===== src/rtl/demux_rr.sv =====
// -----------------------------------------------------------------------------
// demux_rr
//
// Registered 1:4 demultiplexer for the receive side of a lane-serialised link.
// One input stream is steered onto lanes a..d, either by the explicit `sel`
// input or by an internal round-robin counter. The round-robin path rebuilds a
// frame of four beats and pulses `frame_done` on the last one.
//
// Build option:
//   DEMUX_HOLD_EN  defined   : each lane holds its last written value.
//                  undefined : lane data is valid only while its *_vld is high
//                              and reads 0 in every other cycle.
//
// Ports:
//   clk          rising-edge clock
//   rst_n        asynchronous active-low reset
//   in_data      data beat to route (WIDTH bits)
//   in_valid     beat present this cycle
//   mode         0 = explicit (sel), 1 = round-robin
//   sel          explicit lane select: 00 a, 01 b, 10 c, 11 d
//   flush        synchronous clear of the counter and frame state; drops a
//                beat presented in the same cycle
//   a..d         registered lane outputs (WIDTH bits each)
//   a_vld..d_vld one-cycle pulse when the lane was written
//   frame_done   one-cycle pulse with the fourth round-robin beat
//   cur_ch       lane the next round-robin beat will target
// -----------------------------------------------------------------------------
module demux_rr #(
    parameter int WIDTH = 1
) (
    input  logic             clk,
    input  logic             rst_n,
    input  logic [WIDTH-1:0] in_data,
    input  logic             in_valid,
    input  logic             mode,
    input  logic [1:0]       sel,
    input  logic             flush,
    output logic [WIDTH-1:0] a,
    output logic [WIDTH-1:0] b,
    output logic [WIDTH-1:0] c,
    output logic [WIDTH-1:0] d,
    output logic             a_vld,
    output logic             b_vld,
    output logic             c_vld,
    output logic             d_vld,
    output logic             frame_done,
    output logic [1:0]       cur_ch
);

    // state   | meaning
    // --------+-------------------------------------------------------------
    // IDLE    | no frame open; cur_ch = 0; mode is sampled on the next beat
    // COLLECT | round-robin frame open; beats go to cur_ch, mode is ignored
    typedef enum logic [0:0] {
        IDLE    = 1'b0,
        COLLECT = 1'b1
    } state_t;

    state_t     state;
    logic       rr_beat;
    logic [1:0] lane_sel;

    // The mode "latch" is the state itself: COLLECT is only ever entered from
    // a round-robin beat, so being in COLLECT means round-robin until the
    // frame closes, whatever `mode` does meanwhile.
    always_comb begin
        rr_beat  = (state == COLLECT) || mode;
        lane_sel = rr_beat ? cur_ch : sel;
    end

    always_ff @(posedge clk or negedge rst_n) begin
        if (!rst_n) begin
            state      <= IDLE;
            cur_ch     <= 2'd0;
            a          <= '0;
            b          <= '0;
            c          <= '0;
            d          <= '0;
            a_vld      <= 1'b0;
            b_vld      <= 1'b0;
            c_vld      <= 1'b0;
            d_vld      <= 1'b0;
            frame_done <= 1'b0;
        end else begin
            a_vld      <= 1'b0;
            b_vld      <= 1'b0;
            c_vld      <= 1'b0;
            d_vld      <= 1'b0;
            frame_done <= 1'b0;
`ifndef DEMUX_HOLD_EN
            // Pulse-data build: lanes return to 0 unless written this edge.
            a <= '0;
            b <= '0;
            c <= '0;
            d <= '0;
`endif
            if (flush) begin
                state  <= IDLE;
                cur_ch <= 2'd0;
            end else if (in_valid) begin
                unique case (lane_sel)
                    2'd0: begin a <= in_data; a_vld <= 1'b1; end
                    2'd1: begin b <= in_data; b_vld <= 1'b1; end
                    2'd2: begin c <= in_data; c_vld <= 1'b1; end
                    2'd3: begin d <= in_data; d_vld <= 1'b1; end
                endcase
                if (rr_beat) begin
                    if (cur_ch == 2'd3) begin
                        frame_done <= 1'b1;
                        cur_ch     <= 2'd0;
                        state      <= IDLE;
                    end else begin
                        cur_ch     <= cur_ch + 2'd1;
                        state      <= COLLECT;
                    end
                end
            end
        end
    end

endmodule

===== config.mk =====
export PLATFORM = ihp-sg13g2
export DESIGN_NAME = demux_rr
export DESIGN_NICKNAME = d
export VERILOG_FILES = /design/src/rtl/demux_rr.sv
export SDC_FILE = /design/constraint.sdc
export NUM_CORES = 1
export LEC_CHECK = 0
export ABC_AREA = 1
export BUFFER_PORTS_ARGS = -buffer_cell sg13g2_buf_2
export CORE_AREA = 20 20 83 86
export CTS_CLUSTER_DIAMETER = 40
export CTS_CLUSTER_SIZE = 6
export DETAILED_ROUTE_END_ITERATION = 7
export DIE_AREA = 0 0 103 106
export PLACE_DENSITY = 0.48
export SYNTH_ARGS = -nofsm -noshare
export SYNTH_HDL_FRONTEND = slang
export SYNTH_SLANG_ARGS = --single-unit

===== constraint.sdc =====
create_clock -name clk -period 0.8 [get_ports clk]
set_input_delay 0.08 -clock clk [delete_from_list [all_inputs] [get_ports clk]]
set_output_delay 0.08 -clock clk [all_outputs]
set_load 0.01 [all_outputs]

* Word-level counts from Yosys, hierarchy flattened
Cells that the tools add are included. W data, S select, Z words.
Storage, ports and cells: input bits 8, bits in registers 12, output and inout port bits 11
Operators by class: equality and inequality tests 4, muxes and demuxes 37, $add $sub $neg 1, reductions and logical operators 5
Operators by type and width (number):
- $mux W1 | 32
- $mux W2 | 5
- $eq A2 B2 Y1 const B | 3
- $reduce_bool A2 Y1 | 2
- $add A2 B1 Y2 const B | 1
- $eq A2 B1 Y1 const B | 1
- $logic_not A2 Y1 | 1
- $reduce_and A2 Y1 | 1
- $logic_or A1 B1 Y1 | 1

* Depth between registers and ports, before layout
Gate-level depths: netlist of the first run.
word-level depth 6, mapped depth 5, gate-level depth less buffers 5

* Worst setup path after synthesis of the first run
Ideal clock, no wire load.
path kind register to register, from reg state, to reg a, path buffers 0, arrival time 0.536 ns, required time 0.667 ns, cell stages (with the launch flop) 5, setup slack 0.131 ns, library setup time 0.133 ns, clock period less this slack 0.669 ns, cells stage by stage dfrbpq_1 -> nor2_2 -> nor2b_2 -> nand2b_2 -> nor3_1
On the way: longest elaborated chain between the ends 6
RTL lines:
- from (decl) | RTL line 59 | state_t state;
- from (signal assigned) | RTL line 73 | state <= IDLE;
- from (signal assigned) | RTL line 98 | state <= IDLE;
- from (signal assigned) | RTL line 111 | state <= IDLE;
- $logic_or A1 B1 Y1 | RTL line 67 | rr_beat = (state == COLLECT) || mode;
- $mux W2 | RTL line 68 | lane_sel = rr_beat ? cur_ch : sel;
- $logic_not A2 Y1 | RTL line 101 | unique case (lane_sel)
- $mux W1 | RTL line 101
- $mux W1 | RTL line 100 | end else if (in_valid) begin
- $mux W1 | RTL line 97 | if (flush) begin
- to (signal assigned) | RTL line 75 | a <= '0;
- to (signal assigned) | RTL line 92 | a <= '0;
- to (signal assigned) | RTL line 102 | 2'd0: begin a <= in_data; a_vld <= 1'b1; end
- to (decl) | RTL line 38 | output logic [WIDTH-1:0] a,
No other way between the ends. A chain may end at the register's enable or synchronous reset.

* Worst setup path in the final report of the first run
from reg state, to reg a_vld
On the way: longest elaborated chain between the ends 6
RTL lines:
- $logic_or A1 B1 Y1 | RTL line 67
- $mux W2 | RTL line 68
- $logic_not A2 Y1 | RTL line 101
- $mux W1 | RTL line 101
- $mux W1 | RTL line 100
- $mux W1 | RTL line 97
- to (signal assigned) | RTL line 79 | a_vld <= 1'b0;
- to (signal assigned) | RTL line 85 | a_vld <= 1'b0;
- to (signal assigned) | RTL line 102
- to (decl) | RTL line 42 | output logic a_vld,
No other way between the ends.

==> results of run 1 <==
==> synthesized netlist by cell type <==
| cell | instances | area (sq um) |
|---|---|---|
| dfrbpq_1 | 12 | 588 |
| nor3_1 | 5 | 45.4 |
| nor2_2 | 2 | 21.8 |
| o21ai_1 | 2 | 18.1 |
| nand2b_2 | 1 | 14.5 |
| nor2_1 | 5 | 36.3 |
| nand3_1 | 4 | 36.3 |
| nand2_1 | 7 | 50.8 |
| nand2_2 | 1 | 10.9 |
| nand2b_1 | 1 | 9.07 |
| nor2b_2 | 1 | 12.7 |
| a21oi_1 | 3 | 27.2 |
| inv_4 | 2 | 21.8 |
| inv_1 | 4 | 21.8 |
==> sequential cells by signal, summed over array words and instances, names as in the netlist <==
name / count
b: 1
d: 1
a_vld: 1
a: 1
cur_ch: 2
b_vld: 1
state: 1
c_vld: 1
c: 1
frame_done: 1
d_vld: 1
==> worst max-delay path, delay by kind of cell, from the launching register on <==
kind,cells,cell delay [ps]
buffers and inverters,2,170
DFF,1,210
and+or+nand+nor,4,260
==> power by group through the flow <==
| stage | Combinational [W] | Sequential [W] | Clock [W] |
|---|---|---|---|
| 2_1_floorplan | 0.0000839 | 0.000943 | 0 |
| 3_3_place_gp | 0.000199 | 0.000928 | 0 |
| 3_5_place_dp | 0.000202 | 0.000929 | 0 |
| 4_1_cts | 0.000202 | 0.000912 | 0.000200 |
| 5_1_grt | 0.000235 | 0.000917 | 0.000222 |
| 6_report | 0.000209 | 0.000914 | 0.000187 |
==> path summary, 6_finish.rpt <==
kind	start	endpoint	slack [ps]	cells past startpoint
min	flush	frame_done	60	2
max	state	a_vld	50	6
min reg2reg	state	state	330	2
max reg2reg	state	a_vld	50	6
max in group asynchronous	rst_n	cur_ch[1]	480	2
min in group asynchronous	rst_n	b_vld	150	1
==> cell families after synthesis <==
group,count (synthesis)
flip-flops,12
buffers and inverters,6
AND/OR/NAND/NOR,27
AO/OA/AOI/OAI,5
==> cells in the final DEF (no fill, tap or decap), drive strengths merged <==
cell type / count
nand3: 4
inv: 6
nor3: 5
dfrbpq: 12
nor2: 7
nand2: 8
o21ai: 2
nand2b: 2
buf: 27
a21oi: 3
nor2b: 1
==> layer usage <==
metal   vias to the layer above  GRT usage (%)  share of wire (%)
Metal4                        0              0               0.39
Metal1                      227              -                  -
Metal2                      184           5.66                 49
Metal3                        2           4.38                 50
Metal5                        -              0                  0
==> through the flow <==
step | cells | TNS, ps | worst slack, ps | power (W)
floorplan | 50 | 0 | 131 | 0.00103
global placement | 70 | 0 | 52.8 | 0.00113
detailed placement | 70 | 0 | 30.4 | 0.00113
CTS | 73 | 0 | 2.72 | 0.00131
global route | 77 | -0.308 | -0.308 | 0.00137
finish | 77 | 0 | 54.8 | 0.00131
==> area by class of cell <==
type | count | area, sq um | share of cell area, %
inverter | 6 | 43.5 | 3.73
timing repair buffer | 24 | 216 | 18.5
sequential | 12 | 590 | 50.5
multi-input combinational | 32 | 290 | 24.9
clock buffer | 3 | 27.2 | 2.33
==> what timing repair did <==
item                       4_1_cts  5_1_grt
resized for setup                0        2
setup buffers                    0        4
setup endpoints to repair        0        4
hold buffers                     0        0
==> impl_metrics.json, run 1 <==
{
  "drc": 0,
  "slew_violations": 0,
  "yosysUniqueCellTypes": 14,
  "min_period_ps": 745,
  "wl_metal4_um": 7,
  "syn_area_sq_um": 914,
  "die_height_um": 106,
  "syn_avg_cell_area_sq_um": 18.3,
  "seq_area_frac_synth_pct": 64.3,
  "cts_buffers": 3,
  "p_int_w": 0.00106,
  "clockBufferDepth": 2,
  "crit_path_start_kind": "register",
  "final_nets": 87,
  "p_leak_nw": 166,
  "netlist_instances": 50,
  "synth_mux_area_share_pct": 0,
  "grt_pass1_vias": 418,
  "vias": 413,
  "arrival_ps": 800,
  "drt-vias-per-instance": 5.36,
  "fin_skew_ps": 1.46,
  "fp-row-count": 16,
  "critPathKind": "reg -> reg",
  "cts-root-buf": "buf_2",
  "wl_mm": 1.79,
  "grt_start_max_net_pins": 8,
  "initial_utilization_pct": 24.2,
  "max_freq_mhz": 1340,
  "postRouteAntennaNets": 0,
  "port_buffers": 18,
  "syn_to_final_growth_pct": 27.6,
  "cpPeakStageDelay_ps": 210,
  "dieArea_sq_um": 10900,
  "cp.required_ps": 860,
  "maxCapViolations": 0,
  "clkTransAtPathRegs_ps": 60,
  "worstPathMaxFanout": 5,
  "metal2_length_um": 885,
  "core_area_sq_um": 3770,
  "endpoint_kind": "register",
  "peakVddDrop_mv": 3.58,
  "route.metal3.wl_um": 901,
  "drv_fanout": 0,
  "first_iter_violations": 26,
  "yosysWarnings": 1,
  "synth-seq-cells": 12,
  "clock_power_share_pct": 14.3,
  "final_cell_area_sq_um": 1170,
  "fill_cells": 269,
  "min_period_over_period_pct": 93.1,
  "antenna_found_initial": 0,
  "cp_slowest_cell": "dfrbpq_2",
  "relSlewSlack_pct": 93.9,
  "status": "finished clean",
  "gp_congestion": 0.508,
  "whs_ps": 58.2,
  "synth_xor_area_share_pct": 0,
  "ios": 19,
  "power_density_nw_per_um2": 1120,
  "drt-pass1-iter-count": 4,
  "cts_max_level": 1,
  "drive_gt1_share_pct": 41.6,
  "grtUsageTotal_pct": 2.47,
  "diodes": 0,
  "p_seq_share_pct": 69.7,
  "postLayoutCoreUtil_pct": 30.9,
  "cts_tree": "done",
  "setup-violations-final": 0,
  "p_sw_share_pct": 19.4,
  "p_sw_w": 0.000254,
  "grt_pass1_wl_mm": 2.71,
  "clk_latency_ps": 160,
  "place_area_sq_um": 1090,
  "pwr-share-comb_pct": 16.0,
  "finalHoldViolCount": 0,
  "cts_sinks": 12,
  "synth_compound_area_share_pct": 4.96,
  "synth_comb_area_leader": "simple AND/OR/NAND/NOR gates",
  "grt-ovfl-total": 0,
  "hpwl_mm": 1.48,
  "die_x_um": 103,
  "tightest_slew_ps": 154,
  "worstPathCellList": "nor2_2 > nand2_1 > nand3_1 > buf_4 > buf_1 > nor2_1",
  "post_drt_wl_per_cell_um": 23.3,
  "hp-class": "in -> reg",
  "synth-simple-area-share_pct": 26.0,
  "nWellTaps": 0,
  "syn_nets": 58
}
Power figures use the tool's default switching activity.
==> inputs of run 2 (changes only) <==
==> constraint.sdc (replaced) <==
create_clock -name clk -period 0.9 [get_ports clk]
set_input_delay 0.09 -clock clk [delete_from_list [all_inputs] [get_ports clk]]
set_output_delay 0.09 -clock clk [all_outputs]
set_load 0.01 [all_outputs]
==> run 2 against run 1 <==
Net effect:
- first-iteration DRC count fell by 46%
- via count fell by 9.7%
- combinational power fell by 27%
- flip-flop and latch count did not move
==> impl_metrics.json, run 2 (synthesized netlist as in run 1, its figures left out) <==
{
  "nWellTaps": 0,
  "slew_violations": 0,
  "max_freq_mhz": 1290,
  "post-cts-setup-buffers": 0,
  "vias": 373,
  "core_area_sq_um": 3770,
  "drv_fanout": 0,
  "largest_register_ffs": 2,
  "diodes": 0,
  "hp-start": "flush",
  "power_density_nw_per_um2": 1020,
  "cts_buffers": 3,
  "arrival_ps": 800,
  "worstPathMaxFanout": 5,
  "clockBufferDepth": 2,
  "gp_congestion": 0.496,
  "port_buffers": 18,
  "grt_pass1_wl_mm": 2.48,
  "grt_pass1_vias": 393,
  "ios": 19,
  "fp-row-count": 16,
  "min_period_over_period_pct": 86.4,
  "drc": 0,
  "top_register": "cur_ch",
  "status": "finished clean",
  "wl_metal4_um": 0,
  "finalHoldViolCount": 0,
  "postRouteAntennaNets": 0,
  "die_x_um": 103,
  "wl_mm": 1.62,
  "fin_skew_ps": 0.827,
  "route.metal3.wl_um": 832,
  "cp_slowest_cell": "dfrbpq_1",
  "cts_resized": 0,
  "mostFrequentLayoutCells": "buf_2 (22), dfrbpq_1 (12), nand2_1 (7)",
  "crit_path_start_kind": "register",
  "tightest_slew_ps": 165,
  "die_height_um": 106,
  "setup-violations-final": 0,
  "final_nets": 82,
  "cts_max_level": 1,
  "multi_input_area_sq_um": 283,
  "metal2_length_um": 790,
  "first_iter_violations": 14,
  "crit_cells": 5,
  "min_period_ps": 778,
  "cts-root-buf": "buf_2",
  "cts_tree": "done",
  "drt-vias-per-instance": 5.18,
  "hold_end": "frame_done",
  "place_ws_ps": 126,
  "antenna_found_initial": 0,
  "post_drt_wl_per_cell_um": 22.5,
  "r2r_slack_ps": 120,
  "peakVddDrop_mv": 2.54,
  "hold_depth": 2,
  "cp.required_ps": 920,
  "regArea_sq_um": 588,
  "hp-class": "in -> reg",
  "cts_sinks": 12,
  "syn_to_final_growth_pct": 21.8,
  "clkTransAtPathRegs_ps": 60,
  "r2r-end": "a",
  "fin_setup_tns_ps": 0,
  "postCtsHoldBufs": 0,
  "cpLargestDelayFamily": "simple AND/OR/NAND/NOR gates",
  "fill_cells": 263,
  "r2r_cells": 5,
  "relSlewSlack_pct": 93.4,
  "cpPeakStageDelay_ps": 220,
  "grtUsageTotal_pct": 2.23,
  "initial_utilization_pct": 24.2,
  "p_leak_nw": 169,
  "final_common_cell": "buf_2",
  "rsz0062_at_grt": "false",
  "worst_slack_ps": 122,
  "grt_start_max_net_pins": 8,
  "whs_ps": 67.4,
  "endpoint_kind": "register",
  "critPathKind": "reg -> reg",
  "clk_latency_ps": 160,
  "grt-ovfl-total": 0,
  "r2r-start": "state",
  "drive_gt1_share_pct": 40.3,
  "path_buf_inv": 1,
  "worstPathCellList": "inv_4 > nand2_2 > nand2_1 > nand3_1 > nor3_1",
  "maxCapViolations": 0,
  "drt-pass1-iter-count": 2,
  "dieArea_sq_um": 10900
}
run 2: through the flow:
stage | area (sq um) | util (%) | total power (W) | std cells
after floorplan | 914 | - | 0.000912 | 50
after global placement | 1090 | 28.8 | 0.000993 | 69
after detailed placement | 1090 | 28.8 | 0.000991 | 69
after CTS | 1110 | 29.5 | 0.00115 | 72
after global routing | 1110 | 29.5 | 0.00119 | 72
final | 1110 | 29.5 | 0.00113 | 72
run 2: worst max-delay path by stage:
| stage | from | to | slack [ps] |
|---|---|---|---|
| floorplan | state | a | 230 |
| global placement | state | a | 150 |
| detailed placement | state | a | 130 |
| CTS | state | a | 110 |
| global route | state | a | 30 |
| finish | state | a | 120 |
run 2: per-layer routing:
| metal | GRT usage (%) | part of all wire [%] |
|---|---|---|
| Metal3 | 4.08 | 51 |
| Metal2 | 4.92 | 49 |
| Metal5 | 0 | 0 |
| Metal4 | 0 | 0 |
run 2: area by class of cell:
type / instances / area share, %
Clock buffer: 3 / 2.44
Multi-Input combinational cell: 32 / 25.4
Sequential cell: 12 / 52.8
Timing Repair Buffer: 19 / 15.5
Inverter: 6 / 3.91
run 2: power by group:
group	internal, W	switching [W]
Sequential	0.000788	0.0000335
Combinational	0.0000692	0.0000839
Clock	0.0000665	0.0000937
Total	0.000924	0.000211
==> inputs of run 3 (changes only) <==
--- a/config.mk
+++ b/config.mk
@@ -5,14 +5,14 @@
 export SDC_FILE = /design/constraint.sdc
 export NUM_CORES = 1
 export LEC_CHECK = 0
-export ABC_AREA = 1
+export ABC_CLOCK_PERIOD_IN_PS = 900
 export BUFFER_PORTS_ARGS = -buffer_cell sg13g2_buf_2
 export CORE_AREA = 20 20 83 86
 export CTS_CLUSTER_DIAMETER = 40
 export CTS_CLUSTER_SIZE = 6
 export DETAILED_ROUTE_END_ITERATION = 7
 export DIE_AREA = 0 0 103 106
-export PLACE_DENSITY = 0.48
+export PLACE_DENSITY = 0.49
 export SYNTH_ARGS = -nofsm -noshare
 export SYNTH_HDL_FRONTEND = slang
 export SYNTH_SLANG_ARGS = --single-unit
==> run 3 against run 2 <==
Net effect:
- hold slack got worse by 8.1 ps
- cell area rose by 1.6%
- global-route usage barely moved
- combinational power fell by 40%
- clock skew rose by 2.4 ps
- power fell by 11%
- synthesized cell count fell by 8.0%
- critical endpoint unchanged
==> impl_metrics.json, run 3 <==
{
  "hpwl_mm": 1.33,
  "critPathKind": "reg -> reg",
  "port_buffers": 18,
  "busiest_layer": "Metal2",
  "tightest_slew_ps": 189,
  "max_freq_mhz": 1370,
  "fin_setup_tns_ps": 0,
  "rsz0062_at_grt": "false",
  "cts_buffers": 3,
  "drv_fanout": 0,
  "top_register": "cur_ch",
  "diodes": 0,
  "place_ws_ps": 186,
  "syn_to_final_growth_pct": 21.4,
  "post_drt_wl_per_cell_um": 24.2,
  "final_common_cell": "buf_2",
  "finalHoldViolCount": 0,
  "r2r-end": "a",
  "power_w": 0.00101,
  "mostFrequentLayoutCells": "buf_2 (22), dfrbpq_1 (12), nor2_1 (9)",
  "fp-row-count": 16,
  "die_x_um": 103,
  "worstSetupStartpoint": "state",
  "netlist_instances": 46,
  "synth_top_area_share_pct": 63.0,
  "r2r-start": "state",
  "synth_flop_cell": "dfrbpq_1",
  "slew_violations": 0,
  "drt-vias-per-instance": 5.21,
  "min_period_ps": 732,
  "initial_utilization_pct": 24.7,
  "dieArea_sq_um": 10900,
  "wl_mm": 1.65,
  "setup-violations-final": 0,
  "post-cts-setup-buffers": 0,
  "clockBufferDepth": 2,
  "use_metal2_pct": 5.06,
  "drc": 0,
  "synth.most_common_cell": "dfrbpq_1",
  "clk_latency_ps": 160,
  "r2r_cells": 3,
  "fin_skew_ps": 3.24,
  "final_nets": 78,
  "syn_avg_cell_area_sq_um": 20.3,
  "postLayoutCoreUtil_pct": 30.0,
  "power_density_nw_per_um2": 889,
  "grt_util_metal4_pct": 0,
  "grt_start_max_net_pins": 9,
  "cts_tree": "done",
  "nWellTaps": 0,
  "largest_register_ffs": 2,
  "syn_nets": 54,
  "peakVddDrop_mv": 1.89,
  "vias": 354,
  "gp_congestion": 0.489,
  "hold_depth": 2,
  "grt.metal3_usage_pct": 3.88,
  "syn_area_sq_um": 933,
  "ios": 19,
  "grt-ovfl-total": 0,
  "grt_pass1_wl_mm": 2.41,
  "relSlewSlack_pct": 92.5,
  "multi_input_area_sq_um": 339,
  "worst_slack_ps": 168,
  "status": "finished clean",
  "endpoint_kind": "register",
  "first_iter_violations": 25,
  "synth-seq-cells": 12,
  "cts-root-buf": "buf_2",
  "worstPathMaxFanout": 5,
  "core_area_sq_um": 3770,
  "grt_pass1_vias": 372,
  "hold_end": "cur_ch[1]",
  "die_height_um": 106,
  "seq_area_frac_synth_pct": 63.0,
  "synth_area_leaders": "dfrbpq_1 (63%), mux2_1 (7.8%), nor2_1 (7.0%), nand2b_1 (4.9%), nor3_1 (1.9%)",
  "antenna_found_initial": 0,
  "hp-class": "in -> reg",
  "r2r_slack_ps": 170,
  "fill_cells": 260,
  "drive_gt1_share_pct": 35.3,
  "crit_path_start_kind": "register",
  "cts_max_level": 1,
  "hp-start": "flush",
  "yosysWarnings": 1,
  "cts_resized": 0,
  "cts_sinks": 12,
  "yosysUniqueCellTypes": 16,
  "maxCapViolations": 0,
  "cp.required_ps": 940,
  "yosys-top-cells-count": "dfrbpq_1 (12), nor2_1 (9), nand2b_1 (5)",
  "postCtsHoldBufs": 0,
  "clkTransAtPathRegs_ps": 60,
  "synth_area_leader_cell": "dfrbpq_1",
  "drt-pass1-iter-count": 3,
  "min_period_over_period_pct": 81.3,
  "arrival_ps": 770,
  "postRouteAntennaNets": 0,
  "grtUsageTotal_pct": 2.20,
  "p_leak_nw": 168,
  "regArea_sq_um": 588
}
==> run 3: cell count changes after synthesis, sizes merged, moves of 2 or more <==
cell    change
inv         -5
mux2        +4
nand2       -6
nand2b      +3
nand3       -4
nor2        +3
nor3        -3
or2         +2
==> run 3: layout make-up <==
type	count	share of cell area, %
Timing Repair Buffer	19	15.2
Sequential cell	12	51.9
Clock buffer	3	2.40
Inverter	1	0.481
Multi-Input combinational cell	33	30.0
==> run 3: power breakdown <==
part / internal [W] / switching [W] / total, W
registers: 0.000740 / 0.0000104 / 0.000751
logic: 0.0000465 / 0.0000446 / 0.0000911
clock network: 0.0000666 / 0.0000976 / 0.000164
==> run 3: cell families after synthesis <==
logic type	Yosys count	share of synthesized area (%)
XOR/XNOR	1	1.56
flip-flops	12	63.0
AND/OR/NAND/NOR	24	22.6
multiplexers	4	7.78
buffers and inverters	1	0.584
AO/OA/AOI/OAI	4	4.47
==> run 3: per-layer routing <==
metal | vias to the layer above | share of wire (%) | routed length, um
Metal5 | - | 0 | 0
Metal2 | 146 | 50 | 815
Metal4 | 0 | 0.30 | 5
Metal3 | 2 | 50 | 824
Metal1 | 206 | - | -
==> run 3: worst max path at each step <==
stage,endpoint,slack (ps)
4_1_cts,a,160
3_3_place_gp,a,200
5_1_grt,d,120
6_report,a,170
3_5_place_dp,b,190
2_1_floorplan,d,240
==> run 3: stage by stage <==
step / hold slack, ps / area, sq um / cells
6_report: 59.3 / 1130 / 68
5_1_grt: 55.1 / 1130 / 68
4_1_cts: 51.3 / 1130 / 68
3_5_place_dp: 236 / 1100 / 65
3_3_place_gp: 235 / 1100 / 65
2_1_floorplan: 140 / 933 / 46
==> run 3: worst max-delay path, stage by stage (launching register included) <==
cell	delay, ps
dfrbpq_1	210
nor2_2	130
mux2_1	200
nor2_1	60
